### config.mk
export PLATFORM = asap7
export DESIGN_NAME = tdc_meas_ctrl_flat
export DESIGN_NICKNAME = d
export VERILOG_FILES = /design/src/rtl/tdc_meas_ctrl_if.sv /design/src/rtl/tdc_meas_ctrl.sv /design/src/flat_wrapper.sv
export SDC_FILE = /design/constraint.sdc
export NUM_CORES = 1
export LEC_CHECK = 0
export ABC_AREA = 1
export BUFFER_PORTS_ARGS = -buffer_cell BUFx2_ASAP7_75t_R
export CORE_MARGIN = 2.5
export CORE_UTILIZATION = 52
export CORNER = BC
export CTS_CLUSTER_DIAMETER = 30
export DETAILED_ROUTE_END_ITERATION = 8
export GPL_ROUTABILITY_DRIVEN = 0
export GPL_TIMING_DRIVEN = 0
export PLACE_DENSITY = 0.74
export SLEW_MARGIN = 30
export SYNTH_ARGS = -nofsm -noshare
export SYNTH_HDL_FRONTEND = slang
export SYNTH_SLANG_ARGS = --single-unit
### constraint.sdc
# times in ps, capacitances in fF
create_clock -name clk -period 1010 [get_ports clk]
set_clock_uncertainty 15 [all_clocks]
set_input_delay 50.5 -clock clk [delete_from_list [all_inputs] [get_ports clk]]
set_output_delay 50.5 -clock clk [all_outputs]
set_load 5 [all_outputs]
### src/rtl/tdc_meas_ctrl_if.sv
// Result bus of the TDC measurement sequencer: one statistics record per
// request, handed over with a valid/ready handshake.
interface tdc_meas_ctrl_if #(
  parameter int HW_W         = 7,
  parameter int MAX_AVG_LOG2 = 7
);
  logic                         res_valid;
  logic                         res_ready;
  logic [HW_W+MAX_AVG_LOG2-1:0] res_sum;
  logic [HW_W-1:0]              res_mean;
  logic [HW_W-1:0]              res_min;
  logic [HW_W-1:0]              res_max;
  logic                         res_err;

  modport master (
    output res_valid, res_sum, res_mean, res_min, res_max, res_err,
    input  res_ready
  );

  modport slave (
    input  res_valid, res_sum, res_mean, res_min, res_max, res_err,
    output res_ready
  );
endinterface

### src/rtl/tdc_meas_ctrl.sv
// Measurement sequencer for the delay-line TDC: drives launch/capture/strobe,
// averages 2^k Hamming-weight samples and returns sum/mean/min/max/err.
module tdc_meas_ctrl #(
  parameter int N            = 64,
  parameter int HW_W         = $clog2(N) + 1,
  parameter int MAX_AVG_LOG2 = 7,
  parameter int TIMEOUT      = 255
) (
  input  logic            clk,
  input  logic            rst,
  input  logic            en,
  input  logic            start,
  input  logic [2:0]      cfg_avg_log2,
  input  logic [3:0]      cfg_gap,
  input  logic [3:0]      cfg_settle,
  input  logic [3:0]      cfg_pg,
  output logic            clk_launch,
  output logic            clk_capture,
  output logic            val_in,
  output logic            pg_src,
  output logic            pg_bypass,
  output logic            pg_in,
  output logic            pg_tog,
  input  logic [HW_W-1:0] hw,
  input  logic            val_out,
  output logic            busy,
  tdc_meas_ctrl_if.master res_if
);

  localparam int SUM_W = HW_W + MAX_AVG_LOG2;
  localparam int CNT_W = MAX_AVG_LOG2 + 1;
  localparam int TO_W  = $clog2(TIMEOUT + 1);
  localparam int TM_W  = (TO_W > 4) ? TO_W : 4;

  localparam logic [2:0] AVG_MAX = 3'(MAX_AVG_LOG2);

  localparam logic [2:0] S_IDLE    = 3'd0;
  localparam logic [2:0] S_ARM     = 3'd1;
  localparam logic [2:0] S_LAUNCH  = 3'd2;
  localparam logic [2:0] S_CAPTURE = 3'd3;
  localparam logic [2:0] S_WAIT    = 3'd4;
  localparam logic [2:0] S_RELAX   = 3'd5;
  localparam logic [2:0] S_DONE    = 3'd6;

  typedef struct packed {
    logic [2:0] avg_log2;
    logic [3:0] gap;
    logic [3:0] settle;
    logic [3:0] pg;
  } cfg_t;

  logic [2:0]       state_q, state_d;
  cfg_t             cfg_q, cfg_d;
  logic [TM_W-1:0]  tmr_q, tmr_d;
  logic [CNT_W-1:0] cnt_q, cnt_d;
  logic [SUM_W-1:0] sum_q, sum_d;
  logic [HW_W-1:0]  min_q, min_d;
  logic [HW_W-1:0]  max_q, max_d;
  logic             err_q, err_d;
  logic [1:0]       val_sync_q, val_sync_d;
  logic             launch_q, launch_d;
  logic             capture_q, capture_d;
  logic             val_in_q, val_in_d;
  logic [3:0]       pg_q, pg_d;
  logic             busy_q, busy_d;
  logic             valid_q, valid_d;

  logic             val_s;
  logic [CNT_W-1:0] target;

  assign val_s  = val_sync_q[1];
  assign target = CNT_W'(1) << cfg_q.avg_log2;

  always_comb begin
    state_d    = state_q;
    cfg_d      = cfg_q;
    cnt_d      = cnt_q;
    sum_d      = sum_q;
    min_d      = min_q;
    max_d      = max_q;
    err_d      = err_q;
    val_sync_d = {val_sync_q[0], val_out};

    unique case (state_q)
      S_IDLE: begin
        if (start && en) begin
          cfg_d.avg_log2 = (int'(cfg_avg_log2) > MAX_AVG_LOG2) ? AVG_MAX : cfg_avg_log2;
          cfg_d.gap      = (cfg_gap == 4'd0) ? 4'd1 : cfg_gap;
          cfg_d.settle   = (cfg_settle == 4'd0) ? 4'd1 : cfg_settle;
          cfg_d.pg       = cfg_pg;
          cnt_d          = '0;
          sum_d          = '0;
          err_d          = 1'b0;
          min_d          = '1;
          max_d          = '0;
          state_d        = S_ARM;
        end
      end
      S_ARM:     state_d = S_LAUNCH;
      S_LAUNCH:  if (tmr_q >= TM_W'(cfg_q.gap - 4'd1)) state_d = S_CAPTURE;
      S_CAPTURE: state_d = S_WAIT;
      S_WAIT: begin
        // A result wins over a timeout landing in the same cycle.
        if (val_s) begin
          sum_d   = sum_q + SUM_W'(hw);
          min_d   = (hw < min_q) ? hw : min_q;
          max_d   = (hw > max_q) ? hw : max_q;
          cnt_d   = cnt_q + 1'b1;
          state_d = S_RELAX;
        end else if (tmr_q == TM_W'(TIMEOUT)) begin
          err_d   = 1'b1;
          state_d = S_DONE;
        end
      end
      S_RELAX: begin
        // Last sample: linger until the TDC drops its strobe.
        if (tmr_q >= TM_W'(cfg_q.settle - 4'd1)) begin
          if (cnt_q < target) state_d = S_ARM;
          else if (!val_s)    state_d = S_DONE;
        end
      end
      S_DONE:    if (res_if.res_ready) state_d = S_IDLE;
      default:   state_d = S_IDLE;
    endcase

    if (!en) state_d = S_IDLE;

    // One shared dwell timer, restarted on every state change.
    if (state_d != state_q) tmr_d = '0;
    else                    tmr_d = (&tmr_q) ? tmr_q : tmr_q + 1'b1;

    val_in_d  = (state_d == S_ARM) || (state_d == S_LAUNCH) ||
                (state_d == S_CAPTURE) || (state_d == S_WAIT);
    launch_d  = (state_d == S_LAUNCH) || (state_d == S_CAPTURE) || (state_d == S_WAIT);
    capture_d = (state_d == S_CAPTURE) || (state_d == S_WAIT);
    busy_d    = (state_d != S_IDLE);
    valid_d   = (state_d == S_DONE);
    pg_d      = busy_d ? cfg_d.pg : 4'd0;
  end

  always_ff @(posedge clk) begin
    if (rst) begin
      state_q    <= S_IDLE;
      cfg_q      <= '0;
      tmr_q      <= '0;
      cnt_q      <= '0;
      sum_q      <= '0;
      min_q      <= '0;
      max_q      <= '0;
      err_q      <= 1'b0;
      val_sync_q <= '0;
      launch_q   <= 1'b0;
      capture_q  <= 1'b0;
      val_in_q   <= 1'b0;
      pg_q       <= '0;
      busy_q     <= 1'b0;
      valid_q    <= 1'b0;
    end else begin
      state_q    <= state_d;
      cfg_q      <= cfg_d;
      tmr_q      <= tmr_d;
      cnt_q      <= cnt_d;
      sum_q      <= sum_d;
      min_q      <= min_d;
      max_q      <= max_d;
      err_q      <= err_d;
      val_sync_q <= val_sync_d;
      launch_q   <= launch_d;
      capture_q  <= capture_d;
      val_in_q   <= val_in_d;
      pg_q       <= pg_d;
      busy_q     <= busy_d;
      valid_q    <= valid_d;
    end
  end

  assign clk_launch  = launch_q;
  assign clk_capture = capture_q;
  assign val_in      = val_in_q;
  assign pg_src      = pg_q[0];
  assign pg_bypass   = pg_q[1];
  assign pg_in       = pg_q[2];
  assign pg_tog      = pg_q[3];
  assign busy        = busy_q;

  assign res_if.res_valid = valid_q;
  assign res_if.res_sum   = sum_q;
  assign res_if.res_mean  = HW_W'(sum_q >> cfg_q.avg_log2);
  assign res_if.res_min   = min_q;
  assign res_if.res_max   = max_q;
  assign res_if.res_err   = err_q;

endmodule

### src/flat_wrapper.sv
// flat-port wrapper written by rule: the top's interface ports become plain ports
module tdc_meas_ctrl_flat 
#(
  parameter int N            = 64,
  parameter int HW_W         = $clog2(N) + 1,
  parameter int MAX_AVG_LOG2 = 7,
  parameter int TIMEOUT      = 255
)
  (clk, rst, en, start, cfg_avg_log2, cfg_gap, cfg_settle, cfg_pg, clk_launch, clk_capture, val_in, pg_src, pg_bypass, pg_in, pg_tog, hw, val_out, busy, res_if_res_valid, res_if_res_sum, res_if_res_mean, res_if_res_min, res_if_res_max, res_if_res_err, res_if_res_ready);
  tdc_meas_ctrl_if #(.HW_W(HW_W), .MAX_AVG_LOG2(MAX_AVG_LOG2)) res_if_i ();
  input  logic clk;
  input  logic rst;
  input  logic en;
  input  logic start;
  input  logic [2:0] cfg_avg_log2;
  input  logic [3:0] cfg_gap;
  input  logic [3:0] cfg_settle;
  input  logic [3:0] cfg_pg;
  output logic clk_launch;
  output logic clk_capture;
  output logic val_in;
  output logic pg_src;
  output logic pg_bypass;
  output logic pg_in;
  output logic pg_tog;
  input  logic [HW_W-1:0] hw;
  input  logic val_out;
  output logic busy;
  output wire logic [$bits(res_if_i.res_valid)-1:0] res_if_res_valid;
  output wire logic [$bits(res_if_i.res_sum)-1:0] res_if_res_sum;
  output wire logic [$bits(res_if_i.res_mean)-1:0] res_if_res_mean;
  output wire logic [$bits(res_if_i.res_min)-1:0] res_if_res_min;
  output wire logic [$bits(res_if_i.res_max)-1:0] res_if_res_max;
  output wire logic [$bits(res_if_i.res_err)-1:0] res_if_res_err;
  input wire logic [$bits(res_if_i.res_ready)-1:0] res_if_res_ready;
  assign res_if_res_valid = res_if_i.res_valid;
  assign res_if_res_sum = res_if_i.res_sum;
  assign res_if_res_mean = res_if_i.res_mean;
  assign res_if_res_min = res_if_i.res_min;
  assign res_if_res_max = res_if_i.res_max;
  assign res_if_res_err = res_if_i.res_err;
  assign res_if_i.res_ready = res_if_res_ready;
  tdc_meas_ctrl #(.N(N), .HW_W(HW_W), .MAX_AVG_LOG2(MAX_AVG_LOG2), .TIMEOUT(TIMEOUT)) u_core (.clk(clk), .rst(rst), .en(en), .start(start), .cfg_avg_log2(cfg_avg_log2), .cfg_gap(cfg_gap), .cfg_settle(cfg_settle), .cfg_pg(cfg_pg), .clk_launch(clk_launch), .clk_capture(clk_capture), .val_in(val_in), .pg_src(pg_src), .pg_bypass(pg_bypass), .pg_in(pg_in), .pg_tog(pg_tog), .hw(hw), .val_out(val_out), .busy(busy), .res_if(res_if_i));
endmodule
### asap7_excerpts/config.mk
# From asap7/config.mk (excerpt)
# The design's config.mk overrides what is set with ?=.
export DONT_USE_CELLS          = *x1p*_ASAP7* *xp*_ASAP7*
export DONT_USE_CELLS          += SDF* ICG*
export IO_PLACER_H             ?= M4
export IO_PLACER_V             ?= M5
export PLACE_DENSITY ?= 0.60
export MIN_ROUTING_LAYER       ?= M2
export MIN_CLK_ROUTING_LAYER   ?= M4
export MAX_ROUTING_LAYER       ?= M7
### asap7_excerpts/tech.lef
# From asap7/lef/asap7_tech_1x_201209.lef (excerpt)
LAYER M2
  TYPE ROUTING ;
  DIRECTION HORIZONTAL ;
  WIDTH 0.018 ;
  PITCH 0.045 0.036 ;
END M2
LAYER M3
  TYPE ROUTING ;
  DIRECTION VERTICAL ;
  PITCH 0.036 ;
  WIDTH 0.018 ;
END M3
LAYER M4
  TYPE ROUTING ;
  DIRECTION HORIZONTAL ;
  PITCH 0.048 ;
  WIDTH 0.024 ;
END M4
LAYER M5
  TYPE ROUTING ;
  DIRECTION VERTICAL ;
  PITCH 0.048 ;
  WIDTH 0.024 ;
END M5
LAYER M6
  TYPE ROUTING ;
  DIRECTION HORIZONTAL ;
  PITCH 0.064 ;
  WIDTH 0.032 ;
END M6
LAYER M7
  TYPE ROUTING ;
  DIRECTION VERTICAL ;
  PITCH 0.064 ;
  WIDTH 0.032 ;
  TYPE ROUTING ;
  DIRECTION VERTICAL ;
END M7
# From asap7/lef/asap7sc7p5t_28_R_1x_220121a.lef (excerpt)
SITE asap7sc7p5t
  CLASS CORE ;
  SIZE 0.054 BY 0.270 ;
END asap7sc7p5t
### asap7_excerpts/setRC.tcl
# From asap7/setRC.tcl (excerpt)
# kohm/um and fF/um, for estimates until the routed wires are extracted.
set_layer_rc -layer M2 -resistance 4.62311E-02 -capacitance 1.84542E-01
set_layer_rc -layer M3 -resistance 3.63251E-02 -capacitance 1.53955E-01
set_layer_rc -layer M4 -resistance 2.03083E-02 -capacitance 1.89434E-01
set_layer_rc -layer M5 -resistance 1.93005E-02 -capacitance 1.71593E-01
set_layer_rc -layer M6 -resistance 1.18619E-02 -capacitance 1.76146E-01
set_layer_rc -layer M7 -resistance 1.25311E-02 -capacitance 1.47030E-01
set_wire_rc -signal -resistance 3.23151E-02 -capacitance 1.73323E-01
set_wire_rc -clock -resistance 5.13971E-02 -capacitance 1.44549E-01
### asap7_excerpts/cells.lib
/* An excerpt, not the whole library; the values are those that the flow read. It holds, for a
   selection of cell families, the type with the most instances after synthesis (run 1). It also
   covers part of the worst setup path after layout (run 1). Delay tables are given for some arcs of
   that path, cut to the rows and columns near its slews and loads. Units and nominal conditions,
   the same in each file, are given once. Everything else is left out. */
/* asap7/lib/NLDM/asap7sc7p5t_INVBUF_RVT_FF_nldm_220122.lib.gz */
library (asap7sc7p5t_INVBUF_RVT_FF_nldm_211120) {
  delay_model : table_lookup;
  capacitive_load_unit (1,ff);
  leakage_power_unit : "1pW";
  time_unit : "1ps";
  voltage_unit : "1V";
  input_threshold_pct_fall : 50;
  input_threshold_pct_rise : 50;
  nom_temperature : 0;
  nom_voltage : 0.77;
  output_threshold_pct_fall : 50;
  output_threshold_pct_rise : 50;
  slew_lower_threshold_pct_fall : 10;
  slew_lower_threshold_pct_rise : 10;
  slew_upper_threshold_pct_fall : 90;
  slew_upper_threshold_pct_rise : 90;
  operating_conditions (PVT_0P77V_0C) {
    process : 1;
    temperature : 0;
    voltage : 0.77;
  }
  lu_table_template (delay_template_7x7_x1) {
    variable_1 : input_net_transition;
    variable_2 : total_output_net_capacitance;
  }
  cell (INVx1_ASAP7_75t_R) {
    area : 0.04374;
    leakage_power () {
      value : 32.6162;
    }
    pin (Y) {
      direction : output;
      function : "!A";
      max_capacitance : 46.08;
      timing () {
        related_pin : "A";
        timing_sense : negative_unate;
        timing_type : combinational;
        cell_rise (delay_template_7x7_x1) {
          index_1 ("5, 10, 20, 40");
          index_2 ("2.88, 5.76");
          values ( \
            "10.9386, 18.4988", \
            "12.5882, 20.1878", \
            "16.0743, 23.6779", \
            "21.4407, 30.6086" \
          );
        }
      }
    }
    pin (A) {
      direction : input;
      capacitance : 0.683716;
      rise_capacitance : 0.683678;
      fall_capacitance : 0.683716;
    }
  }
}
/* asap7/lib/NLDM/asap7sc7p5t_SIMPLE_RVT_FF_nldm_211120.lib.gz */
library (asap7sc7p5t_SIMPLE_RVT_FF_nldm_250407) {
  lu_table_template (delay_template_7x7) {
    variable_1 : input_net_transition;
    variable_2 : total_output_net_capacitance;
  }
  cell (AND2x2_ASAP7_75t_R) {
    area : 0.08748;
    pin (Y) {
      direction : output;
      function : "(A * B)";
      max_capacitance : 92.16;
      timing () {
        related_pin : "A";
        timing_sense : positive_unate;
        timing_type : combinational;
        cell_rise (delay_template_7x7) {
          index_1 ("10, 20, 40");
          index_2 ("1.44, 2.88");
          values ( \
            "15.6383, 18.1461", \
            "17.3846, 19.9057", \
            "19.8962, 22.4671" \
          );
        }
      }
    }
    pin (A) {
      direction : input;
      capacitance : 0.565527;
      rise_capacitance : 0.565527;
      fall_capacitance : 0.554236;
    }
    pin (B) {
      direction : input;
      capacitance : 0.577011;
      rise_capacitance : 0.576139;
      fall_capacitance : 0.577011;
    }
  }
  cell (NOR2x1_ASAP7_75t_R) {
    area : 0.08748;
    cell_leakage_power : 45.8729;
    leakage_power () {
      value : 45.8729;
    }
    pin (Y) {
      direction : output;
      function : "(!A * !B)";
      max_capacitance : 46.08;
      timing () {
        related_pin : "B";
        timing_sense : negative_unate;
        timing_type : combinational;
        cell_fall (delay_template_7x7) {
          index_1 ("5, 10");
          index_2 ("2.88, 5.76, 11.52");
          values ( \
            "11.061, 17.8188, 31.1867", \
            "12.5792, 19.3799, 32.7821" \
          );
        }
      }
    }
    pin (A) {
      direction : input;
      capacitance : 1.08944;
      rise_capacitance : 1.05275;
      fall_capacitance : 1.08944;
    }
    pin (B) {
      direction : input;
      capacitance : 1.10419;
      rise_capacitance : 1.10419;
      fall_capacitance : 1.10223;
    }
  }
}
/* asap7/lib/NLDM/asap7sc7p5t_SEQ_RVT_FF_nldm_220123.lib */
library (asap7sc7p5t_SEQ_RVT_FF_nldm_220123) {
  lu_table_template (delay_template_7x7) {
    variable_1 : input_net_transition;
    variable_2 : total_output_net_capacitance;
  }
  cell (DFFHQNx1_ASAP7_75t_R) {
    area : 0.2916;
    leakage_power () {
      value : 150.698;
    }
    pin (QN) {
      direction : output;
      function : "IQN";
      max_capacitance : 46.08;
      timing () {
        related_pin : "CLK";
        timing_sense : non_unate;
        timing_type : rising_edge;
        cell_fall (delay_template_7x7) {
          index_1 ("10, 20");
          index_2 ("0.72, 1.44");
          values ( \
            "33.746, 37.3171", \
            "36.461, 40.0331" \
          );
        }
      }
    }
    pin (CLK) {
      direction : input;
      capacitance : 0.52201;
      rise_capacitance : 0.517449;
      fall_capacitance : 0.52201;
    }
    pin (D) {
      direction : input;
      capacitance : 0.62135;
      rise_capacitance : 0.62135;
      fall_capacitance : 0.619256;
    }
    ff (IQN,IQNN) {
      clocked_on : "CLK";
      next_state : "!D";
    }
  }
}
The excerpt's cells in the synthesized netlist (run 1)
{"cell": "INVx1", "n": 98, "total_area_um2": 4.287}
{"cell": "DFFHQNx1", "n": 74, "total_area_um2": 21.578}
{"cell": "NOR2x1", "n": 56, "total_area_um2": 4.899}
{"cell": "AND2x2", "n": 31, "total_area_um2": 2.712}
{"cell": "other types (35)", "n": 341, "total_area_um2": 37.908}
{"cell": "total", "n": 600, "total_area_um2": 71.384}

Cell delays on the worst setup path of the routed design (run 1)
Loads are pin plus wire capacitance. Wire resistance can move a delay away from a plain table lookup.
{"block": "layout_launch", "path_type": "register to register", "launch_clk_at_ps": 48.3}
{"cell": "DFFHQNx1", "pins": "CLK->QN", "edges": "rise->fall", "wire_delay_in_ps": 0.0, "input_transition_ps": 18.2, "fanout": 1, "output_load_fF": 0.70, "cell_delay_ps": 35.9, "out_arrival_ps": 84.1}
{"cell": "INVx1", "pins": "A->Y", "edges": "fall->rise", "wire_delay_in_ps": 0.0, "input_transition_ps": 12.5, "fanout": 4, "output_load_fF": 3.48, "cell_delay_ps": 14.8, "out_arrival_ps": 99.0}
{"cell": "NAND2x1", "pins": "B->Y", "edges": "rise->fall", "wire_delay_in_ps": 0.5, "input_transition_ps": 23.9, "fanout": 2, "output_load_fF": 2.37, "cell_delay_ps": 13.0, "out_arrival_ps": 112.5}
{"cell": "FAx1", "pins": "CI->CON", "edges": "fall->rise", "wire_delay_in_ps": 0.1, "input_transition_ps": 17.4, "fanout": 3, "output_load_fF": 3.08, "cell_delay_ps": 29.7, "out_arrival_ps": 142.3}
{"cell": "AO21x1", "pins": "A2->Y", "edges": "rise->rise", "wire_delay_in_ps": 0.1, "input_transition_ps": 50.5, "fanout": 1, "output_load_fF": 0.51, "cell_delay_ps": 18.9, "out_arrival_ps": 161.3}
{"cell": "OA211x2", "pins": "B->Y", "edges": "rise->rise", "wire_delay_in_ps": 0.0, "input_transition_ps": 7.4, "fanout": 1, "output_load_fF": 1.16, "cell_delay_ps": 19.9, "out_arrival_ps": 181.3}
{"cell": "NOR2x1", "pins": "B->Y", "edges": "rise->fall", "wire_delay_in_ps": 0.1, "input_transition_ps": 10.0, "fanout": 3, "output_load_fF": 3.05, "cell_delay_ps": 12.8, "out_arrival_ps": 194.2}
{"cell": "NOR2x1", "pins": "B->Y", "edges": "fall->rise", "wire_delay_in_ps": 0.3, "input_transition_ps": 22.3, "fanout": 1, "output_load_fF": 0.68, "cell_delay_ps": 9.2, "out_arrival_ps": 203.7}
{"cell": "OA22x2", "pins": "B1->Y", "edges": "rise->rise", "wire_delay_in_ps": 0.1, "input_transition_ps": 11.7, "fanout": 1, "output_load_fF": 1.87, "cell_delay_ps": 18.9, "out_arrival_ps": 222.7}
{"cell": "FAx1", "pins": "CI->CON", "edges": "rise->fall", "wire_delay_in_ps": 0.2, "input_transition_ps": 10.3, "fanout": 2, "output_load_fF": 2.56, "cell_delay_ps": 20.2, "out_arrival_ps": 243.1}
{"cell": "NOR2x1", "pins": "B->Y", "edges": "fall->rise", "wire_delay_in_ps": 0.1, "input_transition_ps": 35.3, "fanout": 2, "output_load_fF": 1.83, "cell_delay_ps": 15.8, "out_arrival_ps": 259.0}
{"cell": "AND2x2", "pins": "A->Y", "edges": "rise->rise", "wire_delay_in_ps": 0.1, "input_transition_ps": 20.7, "fanout": 3, "output_load_fF": 2.04, "cell_delay_ps": 18.5, "out_arrival_ps": 277.5}
{"cell": "INVx1", "pins": "A->Y", "edges": "rise->fall", "wire_delay_in_ps": 0.1, "input_transition_ps": 10.4, "fanout": 2, "output_load_fF": 1.58, "cell_delay_ps": 8.3, "out_arrival_ps": 285.9}
{"cell": "OR4x1", "pins": "D->Y", "edges": "fall->fall", "wire_delay_in_ps": 0.1, "input_transition_ps": 10.5, "fanout": 3, "output_load_fF": 3.14, "cell_delay_ps": 34.4, "out_arrival_ps": 320.5}
{"cell": "NOR2x1", "pins": "B->Y", "edges": "fall->rise", "wire_delay_in_ps": 0.5, "input_transition_ps": 23.1, "fanout": 2, "output_load_fF": 1.33, "cell_delay_ps": 11.9, "out_arrival_ps": 332.9}
{"cell": "AND2x2", "pins": "A->Y", "edges": "rise->rise", "wire_delay_in_ps": 0.0, "input_transition_ps": 15.1, "fanout": 2, "output_load_fF": 1.35, "cell_delay_ps": 16.4, "out_arrival_ps": 349.3}
{"cell": "OA21x2", "pins": "A1->Y", "edges": "rise->rise", "wire_delay_in_ps": 0.1, "input_transition_ps": 8.3, "fanout": 1, "output_load_fF": 0.68, "cell_delay_ps": 15.4, "out_arrival_ps": 364.8}
{"cell": "OA21x2", "pins": "B->Y", "edges": "rise->rise", "wire_delay_in_ps": 0.0, "input_transition_ps": 7.2, "fanout": 1, "output_load_fF": 0.78, "cell_delay_ps": 15.4, "out_arrival_ps": 380.2}
{"block": "layout_path_end", "arrival_ps": 380.3, "t_required_ps": 1035.9, "path_slack_ps": 655.6}

==> reports/metrics.csv, run 1 <==
metric,value,unit
status,completed,
M2 Track Usage GR,13.49,%
Final Max Slew Viols,0,
post_cts resized,0,
"commonest non-fill, non-tap cells in the layout","INVx1, BUFx2, DFFHQNx1",
Mapped Nets,631,
CTS Buffer Depth,2,
M4 Use GR,3.527,%
total CTS buffers,9,
Final Setup Violations,0,
critical path arrival,380,ps
Sw Ratio,30.31,%
Synth Warn #,1,
critical path's most frequent cell,NOR2x1,
Die Width,16.72,um
via count,5028,
Final min period,354.4,ps
placed insts,751,
fin nets,716,
vias in the first global route,4854,
DP HPWL,1167,um
period utilization,35.09,%
required time of the critical path,1036,ps
IO Count,73,
"Reg clk slew, reported paths",19,ps
number of inserted diodes,0,
Fmax,2822,MHz
total wire length,1436,um
busiest grt layer,M2,
relative slew slack,78.85,%
clk root buf,BUFx4,
setup repair after global routing missed its margin,no,
CP Cell Sequence,INVx1 -> NAND2x1 -> FAx1 -> AO21x1 -> OA211x2 -> NOR2x1 -> NOR2x1 -> OA22x2 -> FAx1 -> NOR2x1 -> AND2x2 -> INVx1 -> OR4x1 -> NOR2x1 -> AND2x2 -> OA21x2 -> OA21x2,
Leak,0.05127,uW
crit path launch type,flop,
Synth top area share,30.23,%
Post-Syn Area,71.38,um^2
Placeable Area,132.3,um^2
worst skew pair latency,49,ps
die span in y,16.72,um
# rows,42,
top cell type by total area after synthesis,DFFHQNx1,
Sequential Power Share,42.7,%
H-Tree Depth,3,
max incr delay on CP,36,ps
total grt overflow,0,
First-pass DRT Iterations,4,
area of the multi-input gates,42.19,um^2
postcts setup bufs,0,
global-route wire length before repair,2317,um
combinational fraction of design power,22.9,%
Yosys reg bits,74,
setup TNS,0,ps
Final ANT Viol Nets,0,
pin count of the biggest net entering global routing,14,
Top delay family on crit path,simple AND/OR/NAND/NOR gates,
CTS tree,done,
Slew @ Worst Pin,67.70,ps
Final Util,61.59,%
Finished Layout Cells,774,
Cells after Synth,600,
Die ar.,279.4,um^2
M3 global-route usage,12.03,%
Clock power frac,34.4,%
element type at the critical path end,flop,
All-Layer GR Usage,6.351,%
Netlist cell types,39,
final hold viol count,0,
FF/Latch Area,21.58,um^2
PwrDens,3409,mW/mm^2
syn_area_per_cell,0.1190,um^2
input/output buffers,67,
Peak VDD IR,0.001325,V
CP max FO,4,
Sw Pwr,84.16,uW
wire per inst,1.855,um
Buffers & Inverters on Critical Path,2,
sequential share of the synthesized area,30.23,%
initial core utilization,53.97,%
cell internal pwr,193.4,uW
CTS Sinks,74,
area delta synth->final,14.11,%
share of post-route cells with drive strength above 1,31.74,%
"top cells by area, synth","DFFHQNx1, NOR2x1, NAND2x1",
drt drc,0,
via density per instance,6.496,
critical path type,flop to flop,
worst hold path class,primary input to flop,
FILL cells,726,
"most common cell after layout, fill and taps aside",INVx1,
slowest CP cell,DFFHQNx1,
max_cap viols,0,
DR iter-0 viols,105,
-- power by group through the flow --
stage / Sequential [uW] / Clock, uW / Combinational (uW)
3_3_place_gp: 123 / 0 / 62.6
3_5_place_dp: 123 / 0 / 63.1
5_1_grt: 119 / 99.4 / 66.5
4_1_cts: 119 / 96.4 / 63.6
2_1_floorplan: 122 / 0 / 52.8
6_report: 119 / 95.5 / 63.6
-- state kept, by name, indices dropped and copies added (netlist names) --
| signal | cells |
|---|---|
| u_core.val_sync_q | 2 |
| u_core.pg_q | 4 |
| u_core.res_if.res_sum | 14 |
| u_core.clk_capture | 1 |
| u_core.cfg_q | 15 |
| u_core.val_in | 1 |
| u_core.state_q | 3 |
| u_core.res_if.res_err | 1 |
| u_core.res_if.res_min | 7 |
| u_core.tmr_q | 8 |
| u_core.clk_launch | 1 |
| u_core.res_if.res_valid | 1 |
| u_core.cnt_q | 8 |
| u_core.busy | 1 |
| u_core.res_if.res_max | 7 |
-- path summary, 6_finish.rpt --
path                            start                         to  slack (ps)  cells past startpoint
min reg2reg      u_core.val_sync_q[0]       u_core.val_sync_q[1]          16                      1
max          u_core.res_if.res_sum[0]  u_core.res_if.res_sum[13]         656                     17
max reg2reg  u_core.res_if.res_sum[0]  u_core.res_if.res_sum[13]         656                     17
min                     cfg_settle[2]            u_core.cfg_q[6]           7                      2
-- cells in the mapped netlist, drive strengths merged --
master,number
OR2,3
OA22,2
AOI21,36
INV,104
AND2,32
NAND2,58
NAND3,4
OAI22,2
AOI211,5
DFFHQN,74
OA211,9
OAI21,36
BUF,28
XNOR2,1
AND3,19
OA21,25
NOR3,11
AO22,8
AO21,52
AO221,5
AO32,1
FA,3
XOR2,7
OR4,3
AOI22,5
NOR2,67
-- final cells by class --
type	count	area share, %
plain buffers	28	3.526
clock buffers	13	2.381
clock inverters	3	0.3580
inverters	104	5.817
multi-input cells	394	51.80
flip-flops and latches	74	26.49
well taps	84	3.007
repair buffers	74	6.623
-- per-layer routing --
layer | part of all wire (%) | wire length, um
M2 | 39 | 564
M3 | 46 | 661
M4 | 11 | 155
M5 | 3.8 | 54
M6 | 0 | 0
M7 | 0 | 0
-- logic make-up after synthesis --
group	after synthesis	share of synthesized area, %
compound gates	186	28.90
flops	74	30.23
buf+inv	132	10.66
xor+xnor	8	1.818
fa+ha+maj	3	0.8578
simple gates	197	27.53
-- through the flow --
stage	cell area (um^2)	total power (uW)	setup WS [ps]	hold WS [ps]
2_1_floorplan	71.38	175.1	638.7	17.84
3_3_place_gp	78.72	185.2	625.6	18.53
3_5_place_dp	78.72	185.8	624.1	18.59
4_1_cts	81.24	278.6	656.4	0.2324
5_1_grt	81.46	284.6	641.3	4.163
6_report	81.46	277.7	655.6	6.664
-- what timing repair did --
item                                    4_1_cts  5_1_grt
endpoints found under the setup margin        0        0
hold buffers                                  4        3
endpoints found under the hold margin         4        3
Note: power is estimated with default switching activity, not from simulation.
==> inputs of run 2 (changes only) <==
--- a/config.mk
+++ b/config.mk
@@ -5,7 +5,7 @@
 export SDC_FILE = /design/constraint.sdc
 export NUM_CORES = 1
 export LEC_CHECK = 0
-export ABC_AREA = 1
+export ABC_AREA = 0
 export BUFFER_PORTS_ARGS = -buffer_cell BUFx2_ASAP7_75t_R
 export CORE_MARGIN = 2.5
 export CORE_UTILIZATION = 52
@@ -14,7 +14,7 @@
 export DETAILED_ROUTE_END_ITERATION = 8
 export GPL_ROUTABILITY_DRIVEN = 0
 export GPL_TIMING_DRIVEN = 0
-export PLACE_DENSITY = 0.74
+export PLACE_DENSITY = 0.78
 export SLEW_MARGIN = 30
 export SYNTH_ARGS = -nofsm -noshare
 export SYNTH_HDL_FRONTEND = slang
==> constraint.sdc (replaced) <==
# times in ps, capacitances in fF
create_clock -name clk -period 309 [get_ports clk]
set_clock_uncertainty 15 [all_clocks]
set_input_delay 15.45 -clock clk [delete_from_list [all_inputs] [get_ports clk]]
set_output_delay 15.45 -clock clk [all_outputs]
set_load 5 [all_outputs]
==> run 2 against run 1 <==
Effect of this change: the run now ends with negative setup slack unresolved; clock power grew to 2.9 times the previous value; cell area down 3.4%; area after synthesis is 10% lower; hold slack worse by 2.4 ps; non-clock buffer count is 70 higher; clock-buffer cell count rose by 1; register-to-register slack worse by 660 ps; global-route usage up 0.39 points; via count rose by 5.2%; wire length up 2.9%.
==> reports/metrics.csv, run 2 <==
metric,value,unit
WP depth,13,
All-Layer GR Usage,6.742,%
First-pass DRT Iterations,4,
routed wl M3,743,um
PwrDens,10990,mW/mm^2
CTS Sinks,74,
reg2reg setup slack,-1,ps
Mapped Nets,558,
syn_area_per_cell,0.1213,um^2
sequential share of the synthesized area,33.74,%
CP Cell Sequence,INVx2 -> NAND2x2 -> FAx1 -> MAJx2 -> MAJx2 -> MAJx2 -> MAJx2 -> FAx1 -> OR3x2 -> OR4x1 -> OR3x1 -> XNOR2x1 -> AND2x2,
wire length on M2,529,um
crit path launch type,flop,
wire per inst,1.933,um
FF/Latch Area,21.58,um^2
pin count of the biggest net entering global routing,13,
Placeable Area,119.0,um^2
failing checks,negative setup slack,
total wire length,1477,um
r2r startpoint,u_core.res_if.res_sum[0],
Biggest register,u_core.cfg_q,
FILL cells,643,
Synth Warn #,1,
critical path arrival,336,ps
final worst slack,-1.288,ps
via count,5290,
combinational fraction of design power,23.1,%
clk root buf,BUFx4,
Sequential Power Share,44.8,%
vias in the first global route,4864,
Top delay family on crit path,adder cells,
period utilization,100.4,%
Peak VDD IR,0.005136,V
Cells after Synth,527,
Final min period,310.3,ps
via density per instance,6.924,
die span in y,16.09,um
area of the multi-input gates,36.67,um^2
Slew @ Worst Pin,56.51,ps
Hold Crit Start,hw[0],
total CTS buffers,9,
"most common cell after layout, fill and taps aside",BUFx2,
"Reg clk slew, reported paths",19,ps
Placement Setup Slack,-37.62,ps
Synth Flop Type,DFFHQNx1,
Worst R2R Path Depth,13,
DR iter-0 viols,186,
cell internal pwr,622.3,uW
"top cells by area, synth","DFFHQNx1, OA211x2, AND3x1",
number of inserted diodes,0,
Netlist cell types,40,
worst hold path class,primary input to flop,
Yosys reg bits,74,
CTS tree,done,
status,"complete, but fails checks",
Final Util,66.16,%
Buffers & Inverters on Critical Path,1,
total grt overflow,0,
Post-synth top cells,"DFFHQNx1, INVx1, OA211x2",
most frequent cell after synthesis,DFFHQNx1,
critical path's most frequent cell,MAJx2,
share of post-route cells with drive strength above 1,49.71,%
Die Width,16.09,um
Die ar.,258.9,um^2
max incr delay on CP,43,ps
Sw Ratio,28.09,%
element type at the critical path end,flop,
Final Setup Violations,1,
fin nets,710,
hold depth,4,
Sw Pwr,243.1,uW
Final ANT Viol Nets,0,
Fmax,3223,MHz
area delta synth->final,23.10,%
setup repair after global routing missed its margin,yes,
global-route wire length before repair,2331,um
Largest register FFs,15,
final hold viol count,0,
DP HPWL,1078,um
initial core utilization,53.75,%
critical path type,flop to flop,
CP max FO,3,
CTS Buffer Depth,2,
"commonest non-fill, non-tap cells in the layout","BUFx2, DFFHQNx1, INVx1",
Post-Syn Area,63.95,um^2
drt drc,0,
relative slew slack,82.34,%
worst skew pair latency,48,ps
required time of the critical path,335,ps
H-Tree Depth,3,
max_cap viols,0,
IO Count,73,
Synth top area share,33.74,%
Critical Path Start,u_core.res_if.res_sum[0],
# rows,40,
Final Max Slew Viols,0,
Leak,0.05375,uW
slowest CP cell,DFFHQNx1,
input/output buffers,68,
top cell type by total area after synthesis,DFFHQNx1,
Async SR Flop Fraction,0,%
Clock power frac,32.1,%
M4 WL,154,um
-- run 2: cell families after synthesis --
family	after synthesis	share of synthesized area [%]
XOR/XNOR	14	3.534
flip-flops	74	33.74
AND/OR/NAND/NOR	192	27.59
buffers and inverters	101	9.029
AO/OA/AOI/OAI	135	23.51
adder cells (fa/ha/maj)	11	2.599
-- run 2: tightest hold or removal path: stages --
cell and delay [ps]:
BUFx2 16, BUFx2 20, AND3x1 12, OA21x2 16
-- run 2: through the flow --
step	hold WS [ps]	cell area (um^2)	instances	TNS [ps]	power [uW]
CTS	0.9198	78.40	760	-8.619	866.5
global route	1.743	78.72	764	-13.00	886.8
detailed placement	14.48	71.27	675	-84.67	581.3
finish	4.301	78.72	764	-1.288	865.4
global placement	14.53	71.27	675	-73.38	579.3
floorplan	-0.08753	63.98	527	-77.50	546.6
-- run 2: area by class of cell --
type | count | area share, %
inverters | 70 | 3.908
multi-input cells | 352 | 46.58
flip-flops and latches | 74 | 27.41
repair buffers | 141 | 13.21
plain buffers | 31 | 3.445
clock inverters | 2 | 0.2223
well taps | 80 | 2.964
clock buffers | 14 | 2.260
-- run 2: repair_timing --
action	4_1_cts	5_1_grt
pin swaps	10	3
hold endpoints to repair	43	2
gates cloned	0	0
hold buffers	63	2
gates resized for setup	1	0
setup buffers	6	2
endpoints found under the setup margin	3	4
-- run 2: final timing paths --
kind / endpoint
setup / recovery: u_core.res_if.res_sum[13]
hold / removal: u_core.res_if.res_max[0]
setup reg to reg: u_core.res_if.res_sum[13]
hold reg to reg: u_core.res_if.res_err
-- run 2: per-layer routing --
layer,vias up,global-route usage [%],part of all wire [%]
M1,2100,-,-
M2,2834,13.47,36
M3,302,14.17,50
M4,54,2.976,10
M5,0,1.963,3.4
M6,0,0,0
M7,-,0,0
-- run 2: power groups by stage --
stage / Clock (uW) / Combinational [uW] / Sequential (uW)
2_1_floorplan: 0 / 147 / 400
5_1_grt: 290 / 208 / 388
3_3_place_gp: 0 / 179 / 401
4_1_cts: 280 / 199 / 388
6_report: 278 / 200 / 388
3_5_place_dp: 0 / 180 / 401
==> inputs of run 3 (changes only) <==
--- a/config.mk
+++ b/config.mk
@@ -5,8 +5,8 @@
 export SDC_FILE = /design/constraint.sdc
 export NUM_CORES = 1
 export LEC_CHECK = 0
-export ABC_AREA = 0
-export BUFFER_PORTS_ARGS = -buffer_cell BUFx2_ASAP7_75t_R
+export ABC_AREA = 1
+export BUFFER_PORTS_ARGS = -buffer_cell BUFx3_ASAP7_75t_R
 export CORE_MARGIN = 2.5
 export CORE_UTILIZATION = 52
 export CORNER = BC
@@ -14,7 +14,7 @@
 export DETAILED_ROUTE_END_ITERATION = 8
 export GPL_ROUTABILITY_DRIVEN = 0
 export GPL_TIMING_DRIVEN = 0
-export PLACE_DENSITY = 0.78
+export PLACE_DENSITY = 0.77
 export SLEW_MARGIN = 30
 export SYNTH_ARGS = -nofsm -noshare
 export SYNTH_HDL_FRONTEND = slang
==> run 3 against run 2 <==
Effect of this change: the flow still finishes with violations (negative setup slack); clock power up 20%; sequential power about the same; sequential cell count unchanged; critical path depth up 4; highest routed layer unchanged; setup slack worse by 18 ps.
==> reports/metrics.csv, run 3 (synthesis results as in run 1) <==
metric,value,unit
status,"complete, but fails checks",
failing checks,negative setup slack,
IO Count,73,
slowest CP cell,DFFHQNx1,
die span in y,16.72,um
busiest grt layer,M2,
M4 Use GR,3.485,%
H-Tree Depth,3,
via count,5493,
total CTS buffers,9,
Buffers & Inverters on Critical Path,2,
"most common cell after layout, fill and taps aside",INVx1,
max incr delay on CP,40,ps
fin nets,791,
number of inserted diodes,0,
Peak VDD IR,0.004644,V
area delta synth->final,24.00,%
"commonest non-fill, non-tap cells in the layout","INVx1, BUFx2, BUFx3",
Die Width,16.72,um
# rows,42,
Placeable Area,132.3,um^2
"Reg clk slew, reported paths",20,ps
Final min period,328.6,ps
via density per instance,6.470,
CTS Buffer Depth,2,
Final ANT Viol Nets,0,
DR iter-0 viols,120,
Pwr Total,956.1,uW
Final Setup Violations,3,
critical path type,flop to flop,
DP HPWL,1169,um
CP max FO,3,
total grt overflow,0,
All-Layer GR Usage,6.705,%
Biggest register,u_core.cfg_q,
Die ar.,279.4,um^2
Final Max Slew Viols,0,
worst hold path class,primary input to flop,
required time of the critical path,335,ps
Leak,0.05816,uW
critical path's most frequent cell,NOR2x1,
First-pass DRT Iterations,4,
Slew @ Worst Pin,69.13,ps
vias in the first global route,5229,
clk root buf,BUFx4,
period utilization,106.3,%
share of post-route cells with drive strength above 1,39.22,%
Worst R2R Path Depth,17,
final worst slack,-19.57,ps
relative slew slack,78.40,%
initial core utilization,53.97,%
Placement Setup Slack,-42.00,ps
Largest register FFs,15,
global-route wire length before repair,2472,um
input/output buffers,67,
max_cap viols,0,
Fin Hold WS,1.867,ps
M3 global-route usage,13.17,%
final hold viol count,0,
worst skew pair latency,49,ps
FILL cells,703,
wire per inst,1.817,um
element type at the critical path end,flop,
setup repair after global routing missed its margin,yes,
critical path arrival,355,ps
PwrDens,10800,mW/mm^2
M2 Track Usage GR,14.19,%
pin count of the biggest net entering global routing,14,
CTS Sinks,74,
crit path launch type,flop,
CTS tree,done,
Fmax,3043,MHz
Top delay family on crit path,simple AND/OR/NAND/NOR gates,
WP depth,17,
hold depth,6,
drt drc,0,
total wire length,1543,um
CP Cell Sequence,INVx2 -> NAND2x2 -> FAx1 -> AO21x1 -> OA211x2 -> NOR2x2 -> NOR2x1 -> OA22x2 -> FAx1 -> NOR2x1 -> AND2x2 -> INVx2 -> OR4x1 -> NOR2x1 -> AND2x2 -> OA21x2 -> OA21x2,
[run 3: changes by cell type in the layout (fill, tap and decap cells not counted), sizes merged, moves of 17 or more]
cell,before,now
OA211,41,9
AND3,39,19
INV,72,107
AOI21,3,36
AO21,29,52
NOR2,28,67
NAND2,30,58
OR2,20,3
OR3,30,0
OAI21,10,36
[run 3: routing by layer]
metal / routed length (um) / vias up / part of all wire (%)
M1: - / 2250 / -
M2: 573 / 2914 / 37
M3: 731 / 282 / 47
M4: 183 / 47 / 12
M5: 55 / 0 / 3.6
M6: 0 / 0 / 0
M7: 0 / - / 0
[run 3: where the power goes]
part	switching (uW)	internal [uW]
Sequential	11.3	376
Clock	143	191
Combinational	129	106
[run 3: repair_timing]
action | in CTS | in global routing
pin swaps | 4 | 4
setup buffers | 7 | 5
setup endpoints to repair | 5 | 5
resized for setup | 0 | 2
endpoints found under the hold margin | 43 | 1
hold buffers | 70 | 1
[run 3: layout make-up]
class | count | area, um^2 | area share [%]
Clock inverter | 3 | 0.2624 | 0.2965
Buffer | 28 | 2.872 | 3.245
Inverter | 104 | 4.782 | 5.403
Timing Repair Buffer | 149 | 12.00 | 13.56
Tap cell | 84 | 2.449 | 2.767
Multi-Input combinational cell | 394 | 42.43 | 47.93
Clock buffer | 13 | 2.143 | 2.421
Sequential cell | 74 | 21.58 | 24.38
[run 3: final timing paths]
| path | from | endpoint | slack (ps) |
|---|---|---|---|
| max | u_core.res_if.res_sum[0] | u_core.res_if.res_sum[13] | -20 |
| min | cfg_pg[1] | u_core.cfg_q[1] | 2 |
| max reg2reg | u_core.res_if.res_sum[0] | u_core.res_if.res_sum[13] | -20 |
| min reg2reg | u_core.val_sync_q[0] | u_core.val_sync_q[1] | 17 |
[run 3: metrics by stage]
stage / instance area (um^2) / setup TNS [ps] / util, % / instances
2_1_floorplan: 71.54 / -101.3 / - / 600
3_3_place_gp: 79.85 / -106.1 / 60.37 / 751
3_5_place_dp: 79.85 / -128.2 / 60.37 / 751
4_1_cts: 87.98 / -32.51 / 66.51 / 844
5_1_grt: 88.52 / -88.43 / 66.92 / 849
6_report: 88.52 / -42.32 / 66.92 / 849
[run 3: worst min-delay path: stages]
cell and delay (ps):
BUFx2 11, BUFx3 11, BUFx2 12, NOR2x1 7
AO21x1 15, NOR2x1 8
